File: src/rtl/pipe_ctrl_pkg.sv
// Shared types and constants for the 3-stage pipeline sequencing controller.
package pipe_ctrl_pkg;

    typedef enum logic [1:0] {
        RUN   = 2'd0,
        IWAIT = 2'd1,
        DWAIT = 2'd2,
        FAULT = 2'd3
    } ctrl_state_t;

    // Encoding of ADDI x0,x0,0; the datapath loads this on flush and bubble.
    localparam logic [31:0] NOP = 32'h0000_0013;

    // FAULT dominates, then a data stall, then a fetch stall.
    function automatic ctrl_state_t next_state(input logic fault,
                                               input logic timeout,
                                               input logic mem_pending,
                                               input logic imem_ack);
        if (fault || timeout)
            return FAULT;
        else if (mem_pending)
            return DWAIT;
        else if (!imem_ack)
            return IWAIT;
        else
            return RUN;
    endfunction

endpackage

File: src/rtl/pipe_ctrl_if.sv
// Handshake and datapath-control bundle between pipe_ctrl and the datapath/memories.
interface pipe_ctrl_if;

    logic imem_req;
    logic imem_ack;
    logic dmem_req;
    logic dmem_ack;
    logic ex_is_mem;
    logic ex_taken;
    logic pc_en;
    logic pc_sel_tgt;
    logic ifex_en;
    logic ifex_flush;
    logic exwb_bubble;
    logic ex_valid;

    modport master (
        output imem_req, dmem_req, pc_en, pc_sel_tgt, ifex_en, ifex_flush,
               exwb_bubble, ex_valid,
        input  imem_ack, dmem_ack, ex_is_mem, ex_taken
    );

    modport slave (
        input  imem_req, dmem_req, pc_en, pc_sel_tgt, ifex_en, ifex_flush,
               exwb_bubble, ex_valid,
        output imem_ack, dmem_ack, ex_is_mem, ex_taken
    );

endinterface

File: src/rtl/pipe_ctrl_wait_timer.sv
// Consecutive-stall counter; expired is high once TIMEOUT-1 stalled cycles have elapsed.
module wait_timer #(
    parameter int TIMEOUT = 256
) (
    input  logic clk,
    input  logic rst_n,
    input  logic stall,
    input  logic clear,
    output logic expired
);

    localparam int W = $clog2(TIMEOUT);
    localparam logic [W-1:0] LAST = W'(TIMEOUT - 1);

    logic [W-1:0] wait_cnt;

    // Saturates at LAST so a frozen (faulted) pipeline never wraps the count.
    always_ff @(posedge clk or negedge rst_n) begin
        if (!rst_n)
            wait_cnt <= '0;
        else if (clear)
            wait_cnt <= '0;
        else if (stall && wait_cnt != LAST)
            wait_cnt <= wait_cnt + W'(1);
    end

    assign expired = (wait_cnt == LAST);

endmodule

File: src/rtl/pipe_ctrl.sv
// Global advance/stall/redirect sequencing for the IF-EX-WB pipeline, with perf counters and timeout fault.
module pipe_ctrl
    import pipe_ctrl_pkg::*;
#(
    parameter int TIMEOUT = 256,
    parameter int CNT_W   = 32
) (
    input  logic             clk,
    input  logic             rst_n,
    pipe_ctrl_if.master      bus,
    output ctrl_state_t      state,
    output logic             fault,
    output logic [CNT_W-1:0] stall_cnt,
    output logic [CNT_W-1:0] retire_cnt,
    output logic [CNT_W-1:0] flush_cnt
);

    logic ex_valid;
    logic dmem_done;
    logic mem_pending;
    logic advance;
    logic redirect;
    logic stall;
    logic expired;
    logic timeout;

    // A data access is outstanding until acked now or acked earlier while fetch stalled.
    assign mem_pending = ex_valid & bus.ex_is_mem & ~(bus.dmem_ack | dmem_done);
    assign advance     = bus.imem_ack & ~mem_pending & ~fault;
    assign redirect    = advance & ex_valid & bus.ex_taken;
    assign stall       = ~advance & ~fault;
    assign timeout     = expired & ~advance;

    // Fetch request is gated by rst_n so it reads low for the whole reset window.
    assign bus.imem_req    = rst_n & ~fault;
    assign bus.dmem_req    = ex_valid & bus.ex_is_mem & ~dmem_done & ~fault;
    assign bus.pc_en       = advance;
    assign bus.ifex_en     = advance;
    assign bus.pc_sel_tgt  = redirect;
    assign bus.ifex_flush  = redirect;
    assign bus.exwb_bubble = ~advance | ~ex_valid;
    assign bus.ex_valid    = ex_valid;

    wait_timer #(.TIMEOUT(TIMEOUT)) u_wait_timer (
        .clk     (clk),
        .rst_n   (rst_n),
        .stall   (stall),
        .clear   (advance),
        .expired (expired)
    );

    always_ff @(posedge clk or negedge rst_n) begin
        if (!rst_n) begin
            state      <= RUN;
            fault      <= 1'b0;
            ex_valid   <= 1'b0;
            dmem_done  <= 1'b0;
            stall_cnt  <= '0;
            retire_cnt <= '0;
            flush_cnt  <= '0;
        end else begin
            state <= next_state(fault, timeout, mem_pending, bus.imem_ack);
            if (timeout)
                fault <= 1'b1;

            // The fetched word behind a taken branch is the wrong path, so EX goes empty.
            if (advance) begin
                ex_valid  <= ~redirect;
                dmem_done <= 1'b0;
            end else if (bus.dmem_req && bus.dmem_ack) begin
                dmem_done <= 1'b1;
            end

            if (stall)
                stall_cnt <= stall_cnt + CNT_W'(1);
            if (advance && ex_valid)
                retire_cnt <= retire_cnt + CNT_W'(1);
            if (redirect)
                flush_cnt <= flush_cnt + CNT_W'(1);
        end
    end

    a_fault_quiet: assert property (@(posedge clk) disable iff (!rst_n)
        fault |-> (!bus.imem_req && !bus.dmem_req && !advance));

    a_redirect_adv: assert property (@(posedge clk) disable iff (!rst_n)
        redirect |-> advance);

endmodule

File: src/flat_wrapper.sv
// flat-port wrapper written by rule: the top's interface ports become plain ports
module pipe_ctrl_flat import pipe_ctrl_pkg::*;
#(
    parameter int TIMEOUT = 256,
    parameter int CNT_W   = 32
)
  (clk, rst_n, state, fault, stall_cnt, retire_cnt, flush_cnt, bus_imem_req, bus_dmem_req, bus_pc_en, bus_pc_sel_tgt, bus_ifex_en, bus_ifex_flush, bus_exwb_bubble, bus_ex_valid, bus_imem_ack, bus_dmem_ack, bus_ex_is_mem, bus_ex_taken);
  pipe_ctrl_if bus_i ();
  input  logic clk;
  input  logic rst_n;
  output ctrl_state_t state;
  output logic fault;
  output logic [CNT_W-1:0] stall_cnt;
  output logic [CNT_W-1:0] retire_cnt;
  output logic [CNT_W-1:0] flush_cnt;
  output wire logic [$bits(bus_i.imem_req)-1:0] bus_imem_req;
  output wire logic [$bits(bus_i.dmem_req)-1:0] bus_dmem_req;
  output wire logic [$bits(bus_i.pc_en)-1:0] bus_pc_en;
  output wire logic [$bits(bus_i.pc_sel_tgt)-1:0] bus_pc_sel_tgt;
  output wire logic [$bits(bus_i.ifex_en)-1:0] bus_ifex_en;
  output wire logic [$bits(bus_i.ifex_flush)-1:0] bus_ifex_flush;
  output wire logic [$bits(bus_i.exwb_bubble)-1:0] bus_exwb_bubble;
  output wire logic [$bits(bus_i.ex_valid)-1:0] bus_ex_valid;
  input wire logic [$bits(bus_i.imem_ack)-1:0] bus_imem_ack;
  input wire logic [$bits(bus_i.dmem_ack)-1:0] bus_dmem_ack;
  input wire logic [$bits(bus_i.ex_is_mem)-1:0] bus_ex_is_mem;
  input wire logic [$bits(bus_i.ex_taken)-1:0] bus_ex_taken;
  assign bus_imem_req = bus_i.imem_req;
  assign bus_dmem_req = bus_i.dmem_req;
  assign bus_pc_en = bus_i.pc_en;
  assign bus_pc_sel_tgt = bus_i.pc_sel_tgt;
  assign bus_ifex_en = bus_i.ifex_en;
  assign bus_ifex_flush = bus_i.ifex_flush;
  assign bus_exwb_bubble = bus_i.exwb_bubble;
  assign bus_ex_valid = bus_i.ex_valid;
  assign bus_i.imem_ack = bus_imem_ack;
  assign bus_i.dmem_ack = bus_dmem_ack;
  assign bus_i.ex_is_mem = bus_ex_is_mem;
  assign bus_i.ex_taken = bus_ex_taken;
  pipe_ctrl #(.TIMEOUT(TIMEOUT), .CNT_W(CNT_W)) u_core (.clk(clk), .rst_n(rst_n), .bus(bus_i), .state(state), .fault(fault), .stall_cnt(stall_cnt), .retire_cnt(retire_cnt), .flush_cnt(flush_cnt));
endmodule
File: config.mk
export PLATFORM = asap7
export DESIGN_NAME = pipe_ctrl_flat
export DESIGN_NICKNAME = d
export VERILOG_FILES = /design/src/rtl/pipe_ctrl_pkg.sv /design/src/rtl/pipe_ctrl_if.sv /design/src/rtl/pipe_ctrl_wait_timer.sv /design/src/rtl/pipe_ctrl.sv /design/src/flat_wrapper.sv
export SDC_FILE = /design/constraint.sdc
export NUM_CORES = 1
export LEC_CHECK = 0
export ABC_AREA = 1
export BUFFER_PORTS_ARGS = -buffer_cell BUFx2_ASAP7_75t_R
export CAP_MARGIN = 20
export CORE_AREA = 1 1 15.5 15.7
export CORNER = BC
export CTS_CLUSTER_SIZE = 24
export DETAILED_ROUTE_END_ITERATION = 7
export DIE_AREA = 0 0 16.5 16.7
export GPL_TIMING_DRIVEN = 0
export HOLD_SLACK_MARGIN = 2.0
export PLACE_DENSITY = 0.72
export RECOVER_POWER = 50
export SLEW_MARGIN = 20
export SYNTH_ARGS = -nofsm -noshare
export SYNTH_HDL_FRONTEND = slang
export SYNTH_SLANG_ARGS = --single-unit
File: constraint.sdc
# times in ps, capacitances in fF
create_clock -name clk -period 520 [get_ports clk]
set_input_delay 78 -clock clk [delete_from_list [all_inputs] [get_ports clk]]
set_output_delay 78 -clock clk [all_outputs]
set_load 1 [all_outputs]
==> metrics, run 1 <==
status=complete, no violations; CP Capture Type=output pin; layout cell share with drive strength beyond 1=0.2545; max_cap viols=0; Std-Cell Core Area=211.0 um^2; worst flop-to-flop path startpoint=u_core.bus.ex_valid$_DFFE_PN0P_; placed wire-length estimate=1456 um; top-count cell post-synth=NOR2x1; Area contributors post-synth=DFFASRHQNx1, NOR2x1, NAND2x1, XOR2x2, INVx1; Die Ht=16.70 um; DR WL M3=860 um; first-pass GRT wire length=2930 um; Comb power frac=0.343; post-place instance area=119.9 um^2; top-area cell type share of the netlist area=0.4003; pin count of the biggest net entering global routing=45; DIE AREA=275.6 um^2; synthesized area=103.2 um^2; syn avg cell area=0.1362 um^2; WL final=1824 um; sequential-to-total area share from yosys stat=0.4003; gr ovfl total=0; Seq pwr share=0.434; IO buf count=112; synth cell count leaders=NOR2x1, NAND2x1, INVx1, DFFASRHQNx1, XOR2x2; Switching Share=0.3723; main flop type after synthesis=DFFASRHQNx1; vias in the first global route=6,170; # H-tree levels=3; M2 WL=732 um; RePlAce Congestion=0.5567; fin area=120.9 um^2; nets=997; crit path launch type=input pin; drt drc=0; Setup Total Neg Slack=0 ps; number of diodes=0; Die Width=16.50 um; library cells used by synthesis=31; M4 wire length=161 um; Hold WC Path Type=flop to flop; Fillers=1,221; worst hold endpoint=u_core.u_wait_timer.wait_cnt[7]$_DFFE_PN0P_; Hold Path Cell Cnt=1; worst-skew pair later-pin latency=50 ps; clock share of power=0.223; Hold Crit Start=u_core.u_wait_timer.wait_cnt[7]$_DFFE_PN0P_; total global routing track utilization=0.08231; Pint=0.5188 mW; Initial Utilization=0.4892; crit path max fanout=44; Avg WL per Cell=1.655 um; Resize count post-CTS=0; Final Hold Viols=0; leak pwr=65.53 nW; worst slew pin tran=145.6 ps; Seq cells post-synth=109; largest area contributor in the netlist=DFFASRHQNx1; CTS tree=built; Root Driver=BUFx4; vias per inst=6.028; Slew HR=0.5449; hold_buf cts=0; Detailed Routing Iterations Pass 1=2; Post-DRT Antenna Nets=0; FF-to-FF path depth=7; crit path time final=408.1 ps; Longest Clk Path Bufs=2; total number of yosys warnings=1; Arr. time, crit path=330 ps; Rows=54; total setup buffers inserted after CTS=0; critical path type=input pin to output pin; RSZ-0062 raised after global routing=false; peak supply drop=2.367 mV; Worst Clk Skew=4.139 ps; fmax=2.450 GHz; setup violators final=0; Required @ worst endpoint=442 ps; Final Max Slew Viols=0; reg-to-reg endpoint=u_core.stall_cnt[30]$_DFFE_PN0P_; I/O pin cnt=113; Vias=6,643; TritonCTS Buffers=9; Post-Syn Instances=758; R2R Setup Slk=261 ps; sw power=0.3078 mW; crit share post-route=0.7848; Iter 0 DRT Violations=126; area growth from synthesis to layout=17.11%; Clock transition at path regs=20 ps; CTS sink cnt=109; pwr/cell area=6839 nW/um^2; asr flop ratio synth=1.000
==> critical path: stages <==
cell and delay, ps:
BUFx2 58, BUFx2 63, BUFx2 61, AND2x2 29, BUFx2 14
==> sequential cells by signal, indices dropped and copies added (netlist names) <==
name                          flops
u_core.state                      2
u_core.bus.ex_valid               1
u_core.retire_cnt                32
u_core.u_wait_timer.wait_cnt      8
u_core.fault                      1
u_core.dmem_done                  1
u_core.flush_cnt                 32
u_core.stall_cnt                 32
==> per-layer routing <==
layer | vias up | track usage | part of all wire
M3 | 306 | 0.1566 | 0.47
M5 | 0 | 0.02826 | 0.038
M4 | 71 | 0.02463 | 0.088
M1 | 2605 | - | -
M6 | 0 | 0 | 0
M7 | - | 0 | 0
M2 | 3661 | 0.1967 | 0.40
==> cell usage in the layout, fill, tap and decap left out, types with 6 or more instances in the layout <==
| cell | netlist | routed |
|---|---|---|
| OA21x2 | 9 | 9 |
| AND3x1 | 26 | 26 |
| NAND3x1 | 17 | 18 |
| BUFx4 | 0 | 9 |
| AND2x2 | 18 | 18 |
| BUFx2 | 4 | 121 |
| XOR2x2 | 68 | 68 |
| OR2x2 | 6 | 6 |
| AOI21x1 | 13 | 13 |
| NOR2x1 | 144 | 145 |
| TIEHIx1 | 1 | 109 |
| DFFASRHQNx1 | 109 | 109 |
| XOR2x1 | 6 | 6 |
| NOR2x2 | 10 | 9 |
| NAND2x1 | 132 | 133 |
| NOR3x1 | 20 | 20 |
| OAI21x1 | 10 | 10 |
| INVx1 | 130 | 131 |
| AO21x1 | 9 | 9 |
==> cell families (layout without fill, tap and decap cells) <==
logic type,after synthesis,count (layout),synth area share
buffers and inverters,143,271,0.06992
other,1,109,0.0004237
AO/OA/AOI/OAI,45,45,0.04816
AND/OR/NAND/NOR,386,386,0.3654
flip-flops,109,109,0.4003
XOR/XNOR,74,74,0.1158
==> power groups by stage <==
stage                     logic, mW  registers [mW]  clock network (mW)
after floorplan               0.215           0.362                   0
after global placement        0.285           0.368                   0
after detailed placement      0.289           0.368                   0
after CTS                     0.290           0.359               0.188
after global routing          0.300           0.362               0.196
final                         0.284           0.358               0.185
==> cell type report <==
cell class / instances / area, um^2 / share of cell area
inverter: 132 / 5.788 / 0.04788
multi-input combinational: 505 / 54.40 / 0.4500
tie: 109 / 4.768 / 0.03944
timing repair buffer: 114 / 8.311 / 0.06875
buffer: 11 / 1.341 / 0.01110
sequential: 109 / 41.32 / 0.3418
clock buffer: 14 / 1.808 / 0.01496
tap: 108 / 3.149 / 0.02605
==> stage by stage <==
stage                     setup WS [ps]  power, mW  utilization  hold slack, ps  instances
after global placement            141.2     0.6538       0.5652           40.90       1086
after floorplan                   229.8     0.5770            -           39.77        866
after detailed placement          185.1     0.6562       0.5683           41.06       1088
final                             111.9     0.8267       0.5729           40.84       1102
after CTS                         161.8     0.8374       0.5769           39.81       1102
after global routing              95.10     0.8579       0.5729           42.75       1102
==> worst max path at each step <==
| stage | start | to | cells after the start |
|---|---|---|---|
| after floorplan | bus_ex_is_mem | bus_pc_sel_tgt | 8 |
| after global placement | rst_n | bus_imem_req | 3 |
| after detailed placement | bus_ex_is_mem | bus_pc_sel_tgt | 10 |
| after CTS | u_core.bus.ex_valid$_DFFE_PN0P_ | bus_pc_sel_tgt | 8 |
| after global routing | rst_n | bus_imem_req | 5 |
| final | rst_n | bus_imem_req | 5 |
(Power assumes the default switching activity.)
==> run 2: changes to the inputs <==
--- a/config.mk
+++ b/config.mk
@@ -5,17 +5,17 @@
 export SDC_FILE = /design/constraint.sdc
 export NUM_CORES = 1
 export LEC_CHECK = 0
-export ABC_AREA = 1
+export ABC_AREA = 0
 export BUFFER_PORTS_ARGS = -buffer_cell BUFx2_ASAP7_75t_R
 export CAP_MARGIN = 20
-export CORE_AREA = 1 1 15.5 15.7
+export CORE_AREA = 1 1 13.9 14.1
 export CORNER = BC
 export CTS_CLUSTER_SIZE = 24
 export DETAILED_ROUTE_END_ITERATION = 7
-export DIE_AREA = 0 0 16.5 16.7
+export DIE_AREA = 0 0 14.9 15.1
 export GPL_TIMING_DRIVEN = 0
 export HOLD_SLACK_MARGIN = 2.0
-export PLACE_DENSITY = 0.72
+export PLACE_DENSITY = 0.76
 export RECOVER_POWER = 50
 export SLEW_MARGIN = 20
 export SYNTH_ARGS = -nofsm -noshare
==> constraint.sdc (replaced) <==
# times in ps, capacitances in fF
create_clock -name clk -period 335 [get_ports clk]
set_input_delay 50.25 -clock clk [delete_from_list [all_inputs] [get_ports clk]]
set_output_delay 50.25 -clock clk [all_outputs]
set_load 1 [all_outputs]
==> run 2 against run 1 <==
Cell count decreased by 22%; die area decreased by 18%; first-iteration DRC count grew 4.8%; power shrank 22%; clock skew increased by 0.39 ps; cell area down 18%; hold slack worse by 33 ps; core utilization up 2.3 points; synthesized cell count decreased by 30%; combinational power down 81%; setup slack got worse by 90 ps; largest cell class is now sequential cells.
==> metrics, run 2 <==
IO buf count=112 (unchanged); Rows=48 (-11%); Required @ worst endpoint=285 ps (-157 ps); Final Hold Viols=0 (unchanged); WL final=1548 um (-15%); status=complete, no violations; Seq cells post-synth=109 (unchanged); Die Ht=15.10 um (-9.6%); syn avg cell area=0.1552 um^2 (+14%); Iter 0 DRT Violations=132 (+4.8%); drt drc=0 (unchanged); worst-skew pair later-pin latency=51 ps (about the same); vias per inst=6.564 (+8.9%); crit path launch type=flop; biggest regs=u_core.flush_cnt: 32 flops, u_core.retire_cnt: 32 flops, u_core.stall_cnt: 32 flops; crit path max fanout=10 (-77%); crit path time final=313.4 ps; Area contributors post-synth=DFFASRHQNx1, XNOR2x2, OR4x1, INVx1, OR3x1; layout cell share with drive strength beyond 1=0.3381 (+0.08359); fin area=99.29 um^2 (-18%); TritonCTS Buffers=9 (unchanged); Longest Clk Path Bufs=2 (unchanged); vias in the first global route=5,228 (-15%); worst slew pin tran=179.0 ps (+33.35 ps); area of the multi-input gates=34.44 um^2 (-37%); Initial Utilization=0.4909 (+0.001680); I/O pin cnt=113 (unchanged); Power, Total=0.6484 mW (-22%); largest area contributor in the netlist=DFFASRHQNx1; nets=767 (-23%); DP Worst Slack=75.34 ps (-109.7 ps); slowest CP cell=DFFASRHQNx1; Post-DRT Antenna Nets=0 (unchanged); worst flop-to-flop path startpoint=u_core.retire_cnt[1]$_DFFE_PN0P_; Hold WC Path Type=input pin to asynchronous set/reset pin; DR WL M3=776 um (-9.8%); PnR worst setup slack=21.64 ps (-90.28 ps); Crit path top cell by count=BUFx2; Root Driver=BUFx4; RePlAce Congestion=0.5919 (+6.3%); CTS tree=built; post-place instance area=98.11 um^2 (-18%); area growth from synthesis to layout=21.43%; M2 WL=553 um (-24%); number of diodes=0 (unchanged); first-pass GRT wire length=2522 um (-14%); DIE AREA=225.0 um^2 (-18%); Final Max Slew Viols=0 (unchanged); leak pwr=52.01 nW (-21%); Arr. time, crit path=263 ps (-67 ps); total global routing track utilization=0.08440 (+0.002096); placed wire-length estimate=1210 um (-17%); reg-to-reg endpoint=u_core.retire_cnt[27]$_DFFE_PN0P_; crit-path cells=BUFx2 -> NAND2x1 -> AO21x1 -> BUFx2 -> BUFx2 -> NOR2x1 -> BUFx2 -> BUFx2; Post-Syn Instances=527 (-30%); M4 wire length=169 um (+5.0%); # H-tree levels=3 (unchanged); library cells used by synthesis=27 (-13%); most frequent cells in the layout=BUFx2, INVx1, DFFASRHQNx1, TIEHIx1, XNOR2x2; top-area cell type share of the netlist area=0.5053 (+0.1051); Detailed Routing Iterations Pass 1=4 (+2); Die Width=14.90 um (-9.7%); Resize count post-CTS=0 (unchanged); crit path capture=bus_pc_sel_tgt; total number of yosys warnings=1 (unchanged); Setup Total Neg Slack=0 ps (unchanged); peak supply drop=2.570 mV (+8.6%); total setup buffers inserted after CTS=0 (unchanged); gr ovfl total=0 (unchanged); R2R Setup Slk=90 ps (-170 ps); max_cap viols=0 (unchanged); Seq. cell area=41.32 um^2 (unchanged); commonest non-fill, non-tap cell in the layout=BUFx2; Worst Clk Skew=4.534 ps (+0.3942 ps); crit share post-route=0.9354; pwr/cell area=6530 nW/um^2 (-4.5%); main flop type after synthesis=DFFASRHQNx1; Crit path largest cell delay=41 ps (-22 ps); top-count cell post-synth=INVx1; CTS sink cnt=109 (unchanged); CP Capture Type=output pin; Std-Cell Core Area=166.6 um^2 (-21%); asr flop ratio synth=1.000 (unchanged); Avg WL per Cell=1.796 um (+8.5%); hold_buf cts=1 (+1); RSZ-0062 raised after global routing=false; Clock transition at path regs=24 ps (+4 ps); synthesized area=81.77 um^2 (-21%); Vias=5,658 (-15%); sequential-to-total area share from yosys stat=0.5053 (+0.1051); setup violators final=0 (unchanged); pin count of the biggest net entering global routing=52 (+16%); critical path type=flop to output pin; Fillers=844 (-31%); crit path from=u_core.fault$_DFFE_PN0P_; FF-to-FF path depth=6 (-1); Slew HR=0.4407 (-0.1042); synth cell count leaders=INVx1, DFFASRHQNx1, XNOR2x2, OR3x1, OR4x1; fmax=3.191 GHz
## run 2: cell count changes after synthesis, moves of 10 or more
cell     previous run  this run
OR3x1               2        50
NOR2x2             10         0
NOR3x1             20         1
NOR2x1            144         8
OR4x1               3        50
XNOR2x2             0        82
INVx1             130       110
NAND2x1           132         4
NAND3x1            17         0
AND3x1             26         5
XOR2x2             68         0
OR5x1               0        23
OR2x2               6        18
## run 2: final cells by class
cell class / count / share of cell area
sequential: 109 / 0.4162
multi-input combinational: 293 / 0.3468
timing repair buffer: 115 / 0.08443
inverter: 111 / 0.04934
tie: 109 / 0.04802
tap: 96 / 0.02819
clock buffer: 10 / 0.01101
buffer: 13 / 0.01043
clock inverter: 6 / 0.005580
## run 2: stage by stage
step | utilization | cells | hold WS, ps
detailed placement | 0.5890 | 845 | 39.68
finish | 0.5961 | 862 | 8.300
global route | 0.5961 | 862 | 7.223
floorplan | - | 635 | 33.35
CTS | 0.5994 | 862 | 6.172
global placement | 0.5851 | 843 | 38.73
## run 2: layer usage
layer	global-route usage	up-vias	share of wire
M1	-	2074	-
M2	0.1859	3110	0.36
M5	0.02461	0	0.031
M4	0.02945	70	0.11
M3	0.1730	404	0.50
M7	0	-	0
M6	0	0	0
## run 2: worst min path at each step
stage / start / to / depth (start not counted) / slack, ps
2_1_floorplan: rst_n / u_core.bus.ex_valid$_DFFE_PN0P_ / 0 / 33
6_report: rst_n / u_core.stall_cnt[31]$_DFFE_PN0P_ / 2 / 8
5_1_grt: rst_n / u_core.stall_cnt[31]$_DFFE_PN0P_ / 2 / 7
4_1_cts: rst_n / u_core.stall_cnt[31]$_DFFE_PN0P_ / 2 / 6
3_3_place_gp: u_core.dmem_done$_DFFE_PN0P_ / u_core.dmem_done$_DFFE_PN0P_ / 1 / 39
3_5_place_dp: u_core.dmem_done$_DFFE_PN0P_ / u_core.dmem_done$_DFFE_PN0P_ / 1 / 40
## run 2: kinds of logic (layout without fill, tap and decap cells)
kind of cell | count (synthesis) | after routing | share of synthesized area
AO/OA/AOI/OAI | 29 | 29 | 0.03905
AND/OR/NAND/NOR | 175 | 175 | 0.2063
buffers and inverters | 124 | 255 | 0.07293
flip-flops | 109 | 109 | 0.5053
other | 1 | 109 | 0.0005350
XOR/XNOR | 89 | 89 | 0.1758
## run 2: where the power goes
| group | internal, mW | total, mW | switching, mW | leakage [nW] |
|---|---|---|---|---|
| logic | 0.0177 | 0.0528 | 0.0351 | 38.8 |
| registers | 0.326 | 0.332 | 0.00606 | 12.0 |
| clock network | 0.0917 | 0.263 | 0.172 | 1.26 |
## run 2: critical path, delay by kind of cell, from the launching register on
| family | cells | cell delay (ps) |
|---|---|---|
| and+or+nand+nor | 2 | 41 |
| buffers and inverters | 5 | 113 |
| DFF | 1 | 41 |
| AOI/OAI and AO/OA | 1 | 16 |
==> run 3: changes to the inputs <==
--- a/config.mk
+++ b/config.mk
@@ -15,7 +15,7 @@
 export DIE_AREA = 0 0 14.9 15.1
 export GPL_TIMING_DRIVEN = 0
 export HOLD_SLACK_MARGIN = 2.0
-export PLACE_DENSITY = 0.76
+export PLACE_DENSITY = 0.73
 export RECOVER_POWER = 50
 export SLEW_MARGIN = 20
 export SYNTH_ARGS = -nofsm -noshare
==> constraint.sdc (replaced) <==
# times in ps, capacitances in fF
create_clock -name clk -period 390 [get_ports clk]
set_input_delay 58.5 -clock clk [delete_from_list [all_inputs] [get_ports clk]]
set_output_delay 58.5 -clock clk [all_outputs]
set_load 1 [all_outputs]
==> run 3 against run 2 <==
Critical path depth unchanged; clock skew is 0.22 ps lower; sequential power down 14%; setup slack better by 46 ps; via count is 1.0% lower; cell area down 0.19%; critical endpoint unchanged; largest cell class unchanged.
==> metrics, run 3 (synthesis results as in run 2) <==
Seq. cell area=41.32 um^2 (unchanged); gr ovfl total=0 (unchanged); layout cell share with drive strength beyond 1=0.3373 (-0.0008652); area growth from synthesis to layout=21.20%; Clock transition at path regs=24 ps (about the same); # H-tree levels=3 (unchanged); RePlAce Congestion=0.5715 (-3.4%); nets=766 (-0.13%); CP Capture Type=output pin; R2R Setup Slk=146 ps (+56 ps); Root Driver=BUFx4; reg-to-reg endpoint=u_core.retire_cnt[27]$_DFFE_PN0P_; fmax=3.104 GHz; CTS tree=built; Final Hold Viols=0 (unchanged); Crit path largest cell delay=41 ps (about the same); area of the multi-input gates=34.44 um^2 (unchanged); Slew HR=0.5115 (+0.07077); worst flop-to-flop path startpoint=u_core.retire_cnt[1]$_DFFE_PN0P_; M2 WL=575 um (+4.0%); Required @ worst endpoint=332 ps (+47 ps); worst slew pin tran=156.3 ps (-22.65 ps); post-place instance area=98.11 um^2 (unchanged); DR WL M3=754 um (-2.8%); DIE AREA=225.0 um^2 (unchanged); vias per inst=6.504 (-0.91%); placed wire-length estimate=1180 um (-2.5%); Resize count post-CTS=0 (unchanged); Die Ht=15.10 um (unchanged); crit path from=u_core.fault$_DFFE_PN0P_; Fillers=861 (+2.0%); Worst Clk Skew=4.312 ps (-0.2214 ps); Post-DRT Antenna Nets=0 (unchanged); first-pass GRT wire length=2491 um (-1.2%); Setup Total Neg Slack=0 ps (unchanged); drt drc=0 (unchanged); peak supply drop=2.144 mV (-17%); crit path max fanout=10 (unchanged); critical path's top delay family=buffers and inverters; biggest regs=u_core.flush_cnt: 32 flops, u_core.retire_cnt: 32 flops, u_core.stall_cnt: 32 flops; fin area=99.10 um^2 (-0.19%); Avg WL per Cell=1.794 um (about the same); Detailed Routing Iterations Pass 1=4 (unchanged); hold_buf cts=0 (-1); number of diodes=0 (unchanged); crit path buf inv count=5 (unchanged); Rows=48 (unchanged); M4 wire length=158 um (-6.5%); FF-to-FF path depth=6 (unchanged); CTS sink cnt=109 (unchanged); final hold slack=13.29 ps (+4.990 ps); worst-skew pair later-pin latency=51 ps (about the same); Hold WC Path Type=input pin to asynchronous set/reset pin; pwr/cell area=5519 nW/um^2 (-15%); critical path type=flop to output pin; Crit path top cell by count=BUFx2; Initial Utilization=0.4909 (unchanged); Vias=5,600 (-1.0%); WL final=1545 um (-0.19%); Std-Cell Core Area=166.6 um^2 (unchanged); crit-path cells=BUFx2 -> NAND2x1 -> AO21x1 -> BUFx2 -> BUFx2 -> NOR2x1 -> BUFx2 -> BUFx2; slowest CP cell=DFFASRHQNx1; most frequent cells in the layout=BUFx2, INVx1, DFFASRHQNx1, TIEHIx1, XNOR2x2; total global routing track utilization=0.08421 (-0.0001915); Arr. time, crit path=264 ps (about the same); max_cap viols=0 (unchanged); vias in the first global route=5,203 (-0.48%); Longest Clk Path Bufs=2 (unchanged); Die Width=14.90 um (unchanged); TritonCTS Buffers=9 (unchanged); commonest non-fill, non-tap cell in the layout=BUFx2; Final Max Slew Viols=0 (unchanged); crit share post-route=0.8261; status=complete, no violations; crit path time final=322.2 ps; RSZ-0062 raised after global routing=false; I/O pin cnt=113 (unchanged); Iter 0 DRT Violations=114 (-14%); total setup buffers inserted after CTS=0 (unchanged); pin count of the biggest net entering global routing=47 (-9.6%); setup violators final=0 (unchanged); leak pwr=51.85 nW (-0.31%); crit path launch type=flop; IO buf count=112 (unchanged)
## run 3: cell count changes in the layout (fill, tap and decap cells not counted), sizes merged
cell	change
INV	+1
BUF	-2
## run 3: area by class of cell
| type | instances | area share |
|---|---|---|
| clock inverter | 7 | 0.006179 |
| sequential | 109 | 0.4169 |
| tap | 96 | 0.02825 |
| tie | 109 | 0.04811 |
| inverter | 111 | 0.04943 |
| clock buffer | 9 | 0.009269 |
| timing repair buffer | 114 | 0.08386 |
| multi-input combinational | 293 | 0.3475 |
| buffer | 13 | 0.01045 |
## run 3: per-stage QoR
step	instances	power (mW)	setup WS [ps]	util
2_1_floorplan	635	0.3204	150.4	-
3_3_place_gp	843	0.3391	57.55	0.5851
3_5_place_dp	845	0.3415	113.2	0.5890
4_1_cts	861	0.5518	71.12	0.5982
5_1_grt	861	0.5645	54.83	0.5950
6_report	861	0.5469	67.81	0.5950
## run 3: where the power goes
part	switching, mW	internal (mW)
logic	0.0301	0.0151
registers	0.00510	0.280
clock network	0.149	0.0679
## run 3: worst max path at each step
| stage | to | slack [ps] | cells past startpoint |
|---|---|---|---|
| 2_1_floorplan | bus_pc_sel_tgt | 150 | 6 |
| 3_3_place_gp | bus_imem_req | 58 | 3 |
| 3_5_place_dp | bus_pc_sel_tgt | 113 | 8 |
| 4_1_cts | bus_pc_sel_tgt | 71 | 7 |
| 5_1_grt | bus_pc_sel_tgt | 55 | 8 |
| 6_report | bus_pc_sel_tgt | 68 | 8 |
## run 3: layer usage
metal	global-route usage	vias to the layer above	share of wire
M7	0	-	0
M1	-	2070	-
M2	0.1935	3086	0.37
M3	0.1638	369	0.49
M4	0.02789	75	0.10
M5	0.02902	0	0.037
M6	0	0	0
